$ cat config.mk
export PLATFORM = asap7
export DESIGN_NAME = muldiv_issue_ctrl
export DESIGN_NICKNAME = d
export VERILOG_FILES = /design/src/rtl/muldiv_pkg.sv /design/src/rtl/muldiv_special.sv /design/src/rtl/muldiv_issue_ctrl.sv
export SDC_FILE = /design/constraint.sdc
export NUM_CORES = 1
export LEC_CHECK = 0
export ABC_AREA = 1
export BUFFER_PORTS_ARGS = -buffer_cell BUFx3_ASAP7_75t_R
export CAP_MARGIN = 40
export CORE_UTILIZATION = 25
export CORNER = BC
export DETAILED_ROUTE_END_ITERATION = 8
export GPL_TIMING_DRIVEN = 1
export PLACE_DENSITY = 0.57
export SYNTH_ARGS = -nofsm -noshare
export SYNTH_HDL_FRONTEND = slang
export SYNTH_SLANG_ARGS = --single-unit
$ cat constraint.sdc
# times in ps, capacitances in fF
create_clock -name clk -period 230 [get_ports clk]
set_clock_uncertainty 10 [all_clocks]
set_input_delay 34.5 -clock clk [delete_from_list [all_inputs] [get_ports clk]]
set_output_delay 34.5 -clock clk [all_outputs]
set_load 0.5 [all_outputs]
$ cat src/rtl/muldiv_pkg.sv
// rtl/muldiv_pkg.sv - funct3 codes, FSM states and helpers shared by the M-op issue controller
package muldiv_pkg;

  localparam logic [2:0] MUL    = 3'b000;
  localparam logic [2:0] MULH   = 3'b001;
  localparam logic [2:0] MULHSU = 3'b010;
  localparam logic [2:0] MULHU  = 3'b011;
  localparam logic [2:0] DIV    = 3'b100;
  localparam logic [2:0] DIVU   = 3'b101;
  localparam logic [2:0] REM    = 3'b110;
  localparam logic [2:0] REMU   = 3'b111;

  typedef enum logic [1:0] {
    IDLE = 2'd0,
    WAIT = 2'd1,
    DONE = 2'd2
  } muldiv_state_e;

  function automatic logic is_div(input logic [2:0] op);
    return op[2];
  endfunction

  // REM/REMU share funct3[1]; signed divide ops have funct3[0] clear
  function automatic logic is_rem(input logic [2:0] op);
    return op[2] & op[1];
  endfunction

  function automatic logic is_signed_div(input logic [2:0] op);
    return op[2] & ~op[0];
  endfunction

endpackage

$ cat src/rtl/muldiv_special.sv
// rtl/muldiv_special.sv - detects divide-by-zero and signed overflow and supplies the architectural result
module muldiv_special
  import muldiv_pkg::*;
#(
  parameter int DATA_WIDTH = 32
) (
  input  logic [2:0]            op,
  input  logic [DATA_WIDTH-1:0] a,
  input  logic [DATA_WIDTH-1:0] b,
  output logic                  is_special,
  output logic [DATA_WIDTH-1:0] result
);

  localparam logic [DATA_WIDTH-1:0] MIN_NEG = {1'b1, {(DATA_WIDTH-1){1'b0}}};

  logic div_by_zero;
  logic overflow;

  always_comb begin
    div_by_zero = is_div(op) && (b == '0);
    overflow    = is_signed_div(op) && (a == MIN_NEG) && (b == '1);
    is_special  = div_by_zero || overflow;
    result      = '0;
    // b==0 and b==-1 are disjoint, so the order here is only for readability
    if (div_by_zero) begin
      result = is_rem(op) ? a : '1;
    end else if (overflow) begin
      result = is_rem(op) ? '0 : a;
    end
  end

endmodule

$ cat src/rtl/muldiv_issue_ctrl.sv
// rtl/muldiv_issue_ctrl.sv - execute-stage issue/stall/writeback control for the iterative mul/div unit
// Optional watchdog and mulTimeout port enabled by MULDIV_TIMEOUT_EN.
module muldiv_issue_ctrl
  import muldiv_pkg::*;
#(
  parameter int DATA_WIDTH     = 32,
  parameter int TIMEOUT_CYCLES = 64
) (
  input  logic                  clk,
  input  logic                  rst,
  input  logic                  isMulE,
  input  logic [3:0]            aluCtrlE,
  input  logic [DATA_WIDTH-1:0] srcAE,
  input  logic [DATA_WIDTH-1:0] srcBE,
  input  logic [4:0]            rdE,
  input  logic                  flushE,
  output logic                  mulReq,
  output logic [DATA_WIDTH-1:0] mulA,
  output logic [DATA_WIDTH-1:0] mulB,
  output logic [2:0]            mulOp,
  input  logic                  mulDone,
  input  logic [DATA_WIDTH-1:0] mulResult,
  output logic                  stallMul,
  output logic                  resValid,
  output logic [DATA_WIDTH-1:0] resData,
`ifdef MULDIV_TIMEOUT_EN
  output logic [4:0]            resRd,
  output logic                  mulTimeout
`else
  output logic [4:0]            resRd
`endif
);

  muldiv_state_e         state_q, state_d;
  logic [DATA_WIDTH-1:0] a_q, a_d;
  logic [DATA_WIDTH-1:0] b_q, b_d;
  logic [2:0]            op_q, op_d;
  logic [4:0]            rd_q, rd_d;
  logic [DATA_WIDTH-1:0] res_q, res_d;

  logic                  spec_hit;
  logic [DATA_WIDTH-1:0] spec_result;

`ifdef MULDIV_TIMEOUT_EN
  localparam int CNT_W = (TIMEOUT_CYCLES > 1) ? $clog2(TIMEOUT_CYCLES) : 1;
  logic [CNT_W-1:0] cnt_q, cnt_d;
  logic             timeout_q, timeout_d;
  logic             unused_inputs;
  assign unused_inputs = aluCtrlE[3];
`else
  logic unused_inputs;
  assign unused_inputs = aluCtrlE[3] ^ (TIMEOUT_CYCLES == 0);
`endif

  // Classified from the live execute operands so the result is ready at capture
  muldiv_special #(
    .DATA_WIDTH(DATA_WIDTH)
  ) u_special (
    .op        (aluCtrlE[2:0]),
    .a         (srcAE),
    .b         (srcBE),
    .is_special(spec_hit),
    .result    (spec_result)
  );

  always_comb begin
    state_d  = state_q;
    a_d      = a_q;
    b_d      = b_q;
    op_d     = op_q;
    rd_d     = rd_q;
    res_d    = res_q;
    mulReq   = 1'b0;
    stallMul = 1'b0;
    resValid = 1'b0;
`ifdef MULDIV_TIMEOUT_EN
    cnt_d     = cnt_q;
    timeout_d = timeout_q;
`endif
    case (state_q)
      IDLE: begin
        if (isMulE && !flushE) begin
          stallMul = 1'b1;
          a_d      = srcAE;
          b_d      = srcBE;
          op_d     = aluCtrlE[2:0];
          rd_d     = rdE;
`ifdef MULDIV_TIMEOUT_EN
          cnt_d    = '0;
`endif
          if (spec_hit) begin
            res_d   = spec_result;
            state_d = DONE;
          end else begin
            state_d = WAIT;
          end
        end
      end
      WAIT: begin
        mulReq   = 1'b1;
        stallMul = 1'b1;
        // A flush wins over a completion arriving in the same cycle
        if (flushE) begin
          state_d = IDLE;
        end else if (mulDone) begin
          res_d   = mulResult;
          state_d = DONE;
`ifdef MULDIV_TIMEOUT_EN
        end else if (cnt_q == CNT_W'(TIMEOUT_CYCLES - 1)) begin
          res_d     = '0;
          timeout_d = 1'b1;
          state_d   = DONE;
        end else begin
          cnt_d = cnt_q + 1'b1;
`endif
        end
      end
      DONE: begin
        // The stalled M-op is still visible in E here, so isMulE must not re-issue
        resValid = 1'b1;
        state_d  = IDLE;
      end
      default: state_d = IDLE;
    endcase
  end

  always_ff @(posedge clk) begin
    if (rst) begin
      state_q <= IDLE;
      a_q     <= '0;
      b_q     <= '0;
      op_q    <= '0;
      rd_q    <= '0;
      res_q   <= '0;
    end else begin
      state_q <= state_d;
      a_q     <= a_d;
      b_q     <= b_d;
      op_q    <= op_d;
      rd_q    <= rd_d;
      res_q   <= res_d;
    end
  end

`ifdef MULDIV_TIMEOUT_EN
  always_ff @(posedge clk) begin
    if (rst) begin
      cnt_q     <= '0;
      timeout_q <= 1'b0;
    end else begin
      cnt_q     <= cnt_d;
      timeout_q <= timeout_d;
    end
  end

  assign mulTimeout = timeout_q;
`endif

  assign mulA    = a_q;
  assign mulB    = b_q;
  assign mulOp   = op_q;
  assign resData = res_q;
  assign resRd   = rd_q;

endmodule

==> flow_summary.toml, run 1 <==
[cts]
clockBufferDepth = 2
clk_transition_reported_paths_ps = 24
h-tree-depth = 3
cts_setup_buffers = 0
cts_made_buffers = 9
clk_latency_ps = 51
cts_root_buf = "BUFx4"
tritoncts = "done"
cts_sinks = 106

[synthesis]
synth_area_per_cell_sq_um = 0.1172
synth_comb_area_leader = "compound AO/OA/AOI/OAI gates"
yosysSeqAreaShare = 0.3297
ys.flop_type = "DFFHQNx1"
synth-async-reset-ratio = 0
synth_largest_area_cell = "DFFHQNx1"
synthesis.area_sq_um = 93.75
synth_xor_area_frac = 0
synth.area.top_cells = "DFFHQNx1, OA21x2, NOR2x1"
syn_nets = 910
synth_fa_ha_area_frac = 0
yosysUniqueCellTypes = 24
synth_seq_cells = 106
synth_compound_area_frac = 0.2897
synthCells = 800
synth_top_area_frac = 0.3297
yosys.area_share.simple = 0.2692
yosysWarnings = 1

[sta]
worst_pin_slew_ps = 121.9
worst_slack_ps = 11.39
post-route-min-period_ps = 218.6
finalSetupViolCount = 0
hold_viol_final = 0
drv_slew = 0
setup_tns_ps = 0
fin_crit_sh = 0.9505
rsz0062_at_grt = "false"
maxSlewHeadroom = 0.6190
fmax_mhz = 4574

[layout]
area_growth_pct = 39.24
layout_commonest_cell = "BUFx3"
drive_gt1_frac = 0.5440
fillerInstances = 1855
layout_common_cells = "BUFx3, BUFx2, INVx1"
insertedDiodeCount = 0
nets = 1300
final_util = 0.3522

[critical_path]
worstSetupEndpointType = "output pin"
arrival_ps = 174
critPathKind = "reg -> out"
start_kind = "flop"
critPathMaxFanout = 10
crit_required_ps = 186

[power]
ir_drop_mv = 2.650
cellLeakagePower_nw = 83.69
p_per_area_nw_per_um2 = 12780

[global_route]
grt_pass1_vias = 7731
grt_pass1_wl_mm = 4.110
globalRouteOverflowTotal = 0
grtUsageTotal = 0.07252
grt_max_degree = 45

[floorplan]
core_area_sq_um = 370.6
rows = 71
ios = 217
chipWidth_um = 21.36
die_y_um = 21.36
dieArea_sq_um = 456.4
start_util = 0.2530

[detailed_routing]
drt_wl_total_mm = 2.698
top_layer = "M5"
ant_nets = 0
drtPass1Iterations = 2
drtIter0Drc = 60
viasPerCell = 5.997
m4WireLength_um = 234
wl_m2_mm = 1.119
drc = 0
vias = 8006
routedWlPerCell_um = 2.021
wl_m3_mm = 1.233

[job]
cap_violations = 0

[place]
io_buffer_count = 215
pre_cts_ws_ps = 5.393
dpl.hpwl_mm = 2.014
place_congestion = 0.5396

[min_path]
hold_path.class = "in -> reg"

[outcome]
status = "complete, no violations"
## per-layer routing
layer,vias to the layer above,track usage
M3,382,0.1379
M6,0,0
M2,4209,0.1657
M5,0,0.02060
M4,118,0.03053
M1,3297,-
M7,-,0
## cell type report
class | instances | area [sq um] | share of cell area
Multi-Input combinational cell | 496 | 52.46 | 0.4019
Timing Repair Buffer | 424 | 34.95 | 0.2677
Sequential cell | 106 | 30.91 | 0.2368
Inverter | 153 | 6.751 | 0.05171
Tap cell | 142 | 4.141 | 0.03172
Clock buffer | 14 | 1.327 | 0.01016
## logic make-up (layout without fill, tap and decap cells)
family                 count (synthesis)  after routing
AND/OR/NAND/NOR                      249            249
buffers and inverters                198            591
flip-flops                           106            106
AO/OA/AOI/OAI                        247            247
## final timing paths
kind                                                from                  endpoint  slack (ps)  cells after the start
worst max-delay path             state_q[0]$_SDFFE_PP0P_                    mulReq          11                      4
worst min-delay path                       mulResult[18]  resData[18]$_SDFFE_PP0P_           5                      4
worst max register to register   state_q[0]$_SDFFE_PP0P_      mulA[5]$_SDFFE_PP0P_          12                      5
worst min register to register  resData[31]$_SDFFE_PP0P_  resData[31]$_SDFFE_PP0P_          37                      3
## cells in the mapped netlist (11+ instances only)
master / n
AND2x2: 16
AND4x1: 11
AO22x1: 31
AOI21x1: 35
BUFx2: 39
DFFHQNx1: 106
INVx1: 152
NAND2x1: 57
NOR2x1: 106
NOR2x2: 38
OA21x2: 144
OAI21x1: 34
## power breakdown
part / leakage, nW / total (mW) / internal, mW / switching (mW)
Clock: 0.946 / 0.357 / 0.127 / 0.230
Sequential: 17.3 / 0.768 / 0.756 / 0.0129
Combinational: 65.5 / 0.543 / 0.291 / 0.251
## flip-flops by register name (all words and copies together), names as in the netlist
register	cells
mulA	32
mulB	32
mulOp	3
resData	32
resRd	5
state_q	2
## metrics by stage
| stage | instance area, sq um | std cells | total power [mW] | hold slack, ps |
|---|---|---|---|---|
| after global placement | 116.4 | 1146 | 1.273 | 36.26 |
| after global routing | 130.5 | 1335 | 1.733 | 0.4326 |
| after floorplan | 93.75 | 800 | 1.083 | 19.76 |
| after detailed placement | 116.4 | 1146 | 1.275 | 36.51 |
| final | 130.5 | 1335 | 1.668 | 4.746 |
| after CTS | 130.2 | 1330 | 1.684 | 0.02746 |
## repair_timing
item | CTS | global route
hold endpoints to repair | 101 | 5
resized for setup | 1 | 0
setup endpoints to repair | 1 | 0
hold buffers | 170 | 5
## critical path, stage by stage (launching register included)
cell      delay (ps)
DFFHQNx1          42
INVx1             16
AND2x4            24
BUFx3             22
BUFx3             16
Power figures use the tool's default switching activity.
==> inputs of run 2 (changes only) <==
--- a/config.mk
+++ b/config.mk
@@ -10,6 +10,7 @@
 export CAP_MARGIN = 40
 export CORE_UTILIZATION = 25
 export CORNER = BC
+export CTS_BUF_LIST = BUFx16f_ASAP7_75t_R
 export DETAILED_ROUTE_END_ITERATION = 8
 export GPL_TIMING_DRIVEN = 1
 export PLACE_DENSITY = 0.57
==> flow_summary.toml, run 2 (synthesis results as in run 1) <==
[outcome]
status = "complete, no violations"

[power]
power.share.clock = 0.333
sw_frac_of_total = 0.2760
ir_drop_mv = 5.382
pwr-share-seq = 0.406
switchingPower_mw = 0.5276
power.total_mw = 1.912
cellLeakagePower_nw = 80.94
p_int_mw = 1.384
pwr-share-comb = 0.261
p_per_area_nw_per_um2 = 15380

[layout]
drive_gt1_frac = 0.4945
stdcell_area_sq_um = 124.3
insertedDiodeCount = 0
layout_commonest_cell = "BUFx3"
fillerInstances = 1836
nets = 1191
final_util = 0.3355
layout_common_cells = "BUFx3, INVx1, OA21x2"
stdcell_count = 1226
area_growth_pct = 32.61

[cts]
clk_latency_ps = 40
tritoncts = "done"
cts_made_buffers = 9
cts_sinks = 106
cts_root_buf = "BUFx16f"
clockBufferDepth = 2
h-tree-depth = 3
clk_transition_reported_paths_ps = 13

[detailed_routing]
vias = 7512
drc = 0
viasPerCell = 6.127
drtIter0Drc = 47
drt_wl_total_mm = 2.582
ant_nets = 0
routedWlPerCell_um = 2.106
drtPass1Iterations = 3

[global_route]
grt_pass1_vias = 7171
grt_max_degree = 45
grtUsageTotal = 0.06984
grt_pass1_wl_mm = 3.933
globalRouteOverflowTotal = 0

[sta]
maxSlewHeadroom = 0.6063
whs_ps = 2.016
setup_tns_ps = 0
finalSetupViolCount = 0
fmax_mhz = 4597
worst_pin_slew_ps = 126.0
post-route-min-period_ps = 217.5
drv_slew = 0
fin_crit_sh = 0.9459
hold_viol_final = 0
worst_slack_ps = 12.45
rsz0062_at_grt = "false"

[critical_path]
reg2reg_setup_slack_ps = 12
crit_required_ps = 251
critPathMaxFanout = 44
worstSetupEndpointType = "flop"
start_kind = "flop"
critPathKind = "reg -> reg"
arrival_ps = 238

[place]
pre_cts_ws_ps = 5.393
place_area_sq_um = 116.4
place_congestion = 0.5396
dp.cells = 1146
dpl.hpwl_mm = 2.014
io_buffer_count = 215

[floorplan]
die_y_um = 21.36
dieArea_sq_um = 456.4
start_util = 0.2530
ios = 217
core_area_sq_um = 370.6
rows = 71
chipWidth_um = 21.36

[job]
cap_violations = 0

[min_path]
hold_path.class = "in -> reg"
[run 2: cell types whose count changed in the layout (fill, tap and decap cells not counted), sizes merged]
cell,previous run,this run
INV,153,158
BUF,438,324
[run 2: path summary, 6_finish.rpt]
check	startpoint	to	depth (start not counted)
setup reg to reg	state_q[1]$_SDFFE_PP0P_	mulA[5]$_SDFFE_PP0P_	5
hold reg to reg	resData[31]$_SDFFE_PP0P_	resData[31]$_SDFFE_PP0P_	3
hold / removal	srcAE[19]	mulA[19]$_SDFFE_PP0P_	2
setup / recovery	state_q[1]$_SDFFE_PP0P_	mulA[5]$_SDFFE_PP0P_	5
[run 2: power by group through the flow]
stage	Combinational (mW)	Clock, mW	Sequential (mW)
CTS	0.506	0.650	0.777
finish	0.500	0.636	0.776
global placement	0.477	0	0.796
global route	0.527	0.671	0.777
detailed placement	0.478	0	0.796
floorplan	0.288	0	0.795
[run 2: final cells by class]
cell class / instances / area (sq um) / share of cell area
Multi-Input combinational cell: 496 / 52.40 / 0.4215
Tap cell: 142 / 4.141 / 0.03331
Clock buffer: 9 / 2.887 / 0.02322
Sequential cell: 106 / 30.91 / 0.2486
Inverter: 153 / 6.751 / 0.05430
Timing Repair Buffer: 315 / 27.00 / 0.2172
Clock inverter: 5 / 0.2333 / 0.001876
[run 2: per-layer routing]
metal | wire (um) | up-vias | track usage
M6 | 0 | 0 | 0
M7 | 0 | - | 0
M4 | 223 | 123 | 0.02942
M2 | 1095 | 3940 | 0.1606
M5 | 118 | 0 | 0.02460
M3 | 1145 | 370 | 0.1284
M1 | - | 3079 | -
[run 2: timing repair]
action | 4_1_cts | 5_1_grt
hold endpoints to repair | 67 | 0
setup buffers | 0 | 0
resized for setup | 0 | 0
hold buffers | 66 | 0
endpoints found under the setup margin | 0 | 0
[run 2: critical path, cell delays in order (launching register included)]
cell and delay [ps]:
DFFHQNx1 39, AND2x2 22, AND2x2 24, BUFx3 30
OA21x2 32, OA21x2 16
==> inputs of run 3 (changes only) <==
--- a/config.mk
+++ b/config.mk
@@ -5,7 +5,6 @@
 export SDC_FILE = /design/constraint.sdc
 export NUM_CORES = 1
 export LEC_CHECK = 0
-export ABC_AREA = 1
 export BUFFER_PORTS_ARGS = -buffer_cell BUFx3_ASAP7_75t_R
 export CAP_MARGIN = 40
 export CORE_UTILIZATION = 25
@@ -13,7 +12,7 @@
 export CTS_BUF_LIST = BUFx16f_ASAP7_75t_R
 export DETAILED_ROUTE_END_ITERATION = 8
 export GPL_TIMING_DRIVEN = 1
-export PLACE_DENSITY = 0.57
+export PLACE_DENSITY = 0.58
 export SYNTH_ARGS = -nofsm -noshare
 export SYNTH_HDL_FRONTEND = slang
 export SYNTH_SLANG_ARGS = --single-unit
==> constraint.sdc (replaced) <==
# times in ps, capacitances in fF
create_clock -name clk -period 270 [get_ports clk]
set_clock_uncertainty 10 [all_clocks]
set_input_delay 40.5 -clock clk [delete_from_list [all_inputs] [get_ports clk]]
set_output_delay 40.5 -clock clk [all_outputs]
set_load 0.5 [all_outputs]
==> flow_summary.toml, run 3 <==
[outcome]
status = "complete, no violations"

[cts]
clockBufferDepth = 2
cts_setup_buffers = 0
clk_transition_reported_paths_ps = 14
cts_sinks = 106
cts_root_buf = "BUFx16f"
tritoncts = "done"
cts_made_buffers = 9
clk_latency_ps = 38
h-tree-depth = 3

[detailed_routing]
m4WireLength_um = 335
drt_wl_total_mm = 2.335
drtIter0Drc = 133
drc = 0
vias = 6608
ant_nets = 0
wl_m2_um = 909
viasPerCell = 7.007
routedWlPerCell_um = 2.476
wl_m3_um = 952
drtPass1Iterations = 5

[synthesis]
synth_top_area_frac = 0.4117
synth_largest_area_cell = "DFFHQNx1"
synth_area_per_cell_sq_um = 0.1221
yosysUniqueCellTypes = 29
yosysWarnings = 1
yosysSeqAreaShare = 0.4117
synth-async-reset-ratio = 0
synthTopCellsByCount = "INVx1, DFFHQNx1, OR2x2, OA211x2, BUFx2"
synth_seq_cells = 106
synth_most_common_cell = "INVx1"
ys.flop_type = "DFFHQNx1"
syn_nets = 725
synthesis.area_sq_um = 75.07
synthCells = 615
synth.area.top_cells = "DFFHQNx1, OA211x2, OR2x2"

[layout]
stdcell_count = 943
area_growth_pct = 33.15
insertedDiodeCount = 0
drive_gt1_frac = 0.5777
stdcell_area_sq_um = 99.96
nets = 922
layout_commonest_cell = "BUFx3"
layout_common_cells = "BUFx3, INVx1, OR2x2, DFFHQNx1, OA211x2"

[sta]
rsz0062_at_grt = "false"
hold_viol_final = 0
maxSlewHeadroom = 0.6212
setup_tns_ps = 0
fmax_mhz = 3882
fin_crit_sh = 0.9541
worst_pin_slew_ps = 121.2
finalSetupViolCount = 0
post-route-min-period_ps = 257.6
whs_ps = 9.609
drv_slew = 0

[critical_path]
arrival_ps = 207
crit_required_ps = 220
start_kind = "flop"
critPathKind = "reg -> out"
critPathMaxFanout = 61
worstSetupEndpointType = "output pin"

[global_route]
grt_pass1_wl_mm = 3.416
grt_max_degree = 81
grt_pass1_vias = 6122
globalRouteOverflowTotal = 0
grtUsageTotal = 0.07469

[place]
dp.cells = 926
place_area_sq_um = 96.10
place_congestion = 0.5492
io_buffer_count = 215
dpl.hpwl_mm = 1.732

[power]
ir_drop_mv = 5.159
cellLeakagePower_nw = 74.34
power.total_mw = 1.779
p_per_area_nw_per_um2 = 17790

[floorplan]
dieArea_sq_um = 373.6
core_area_sq_um = 293.9
rows = 63
chipWidth_um = 19.33
start_util = 0.2554
ios = 217
die_y_um = 19.33

[job]
cap_violations = 0

[min_path]
hold_path.class = "in -> reg"
## run 3: layout make-up
class / instances / area [sq um]
tap: 126 / 3.674
multi-input combinational: 342 / 35.23
fill: 1479 / 194.0
clock buffer: 10 / 3.208
clock inverter: 6 / 0.5686
inverter: 118 / 5.176
timing repair buffer: 235 / 21.18
sequential: 106 / 30.92
## run 3: path summary, 6_finish.rpt
path | startpoint | end | slack, ps | cells after the start
hold / removal | srcBE[7] | mulB[7]$_SDFFE_PP0P_ | 10 | 2
hold reg to reg | resData[31]$_SDFFE_PP0P_ | resData[31]$_SDFFE_PP0P_ | 34 | 1
setup / recovery | state_q[0]$_SDFFE_PP0P_ | stallMul | 12 | 5
setup reg to reg | state_q[0]$_SDFFE_PP0P_ | resData[0]$_SDFFE_PP0P_ | 36 | 8
## run 3: metal layers
metal  GRT usage  up-vias  share of wire
M7             0        -              0
M6             0        0              0
M5       0.02660        4          0.058
M4       0.04677      129           0.14
M3        0.1283      497           0.41
M2        0.1686     3470           0.39
M1             -     2508              -
## run 3: power by group
group / total [mW] / internal, mW / switching, mW / leakage [nW]
registers: 0.696 / 0.679 / 0.0166 / 17.3
clock network: 0.619 / 0.352 / 0.267 / 3.70
logic: 0.464 / 0.281 / 0.183 / 53.3
total: 1.78 / 1.31 / 0.467 / 74.3
## run 3: logic make-up (layout without fill, tap and decap cells)
logic type      Yosys count  count (layout)  synth area share
simple gates            198             198            0.2430
compound gates          144             144            0.2261
flops                   106             106            0.4117
buf+inv                 167             369            0.1192
## run 3: worst max-delay path, stage by stage (launching register included)
cell and delay [ps]:
DFFHQNx2 48, AND2x4 21, AND3x2 23, BUFx6f 22
OR2x2 25, BUFx3 12
## run 3: timing repair
action,in CTS,in global routing
setup endpoints to repair,0,1
endpoints found under the hold margin,1,0
hold buffers,1,0
resized for setup,0,1
## run 3: metrics by stage
| step | utilization | setup WS [ps] |
|---|---|---|
| after floorplan | - | 27.79 |
| after global placement | 0.3269 | 5.114 |
| after detailed placement | 0.3269 | 3.818 |
| after CTS | 0.3400 | 5.038 |
| after global routing | 0.3401 | 2.195 |
| final | 0.3401 | 12.40 |
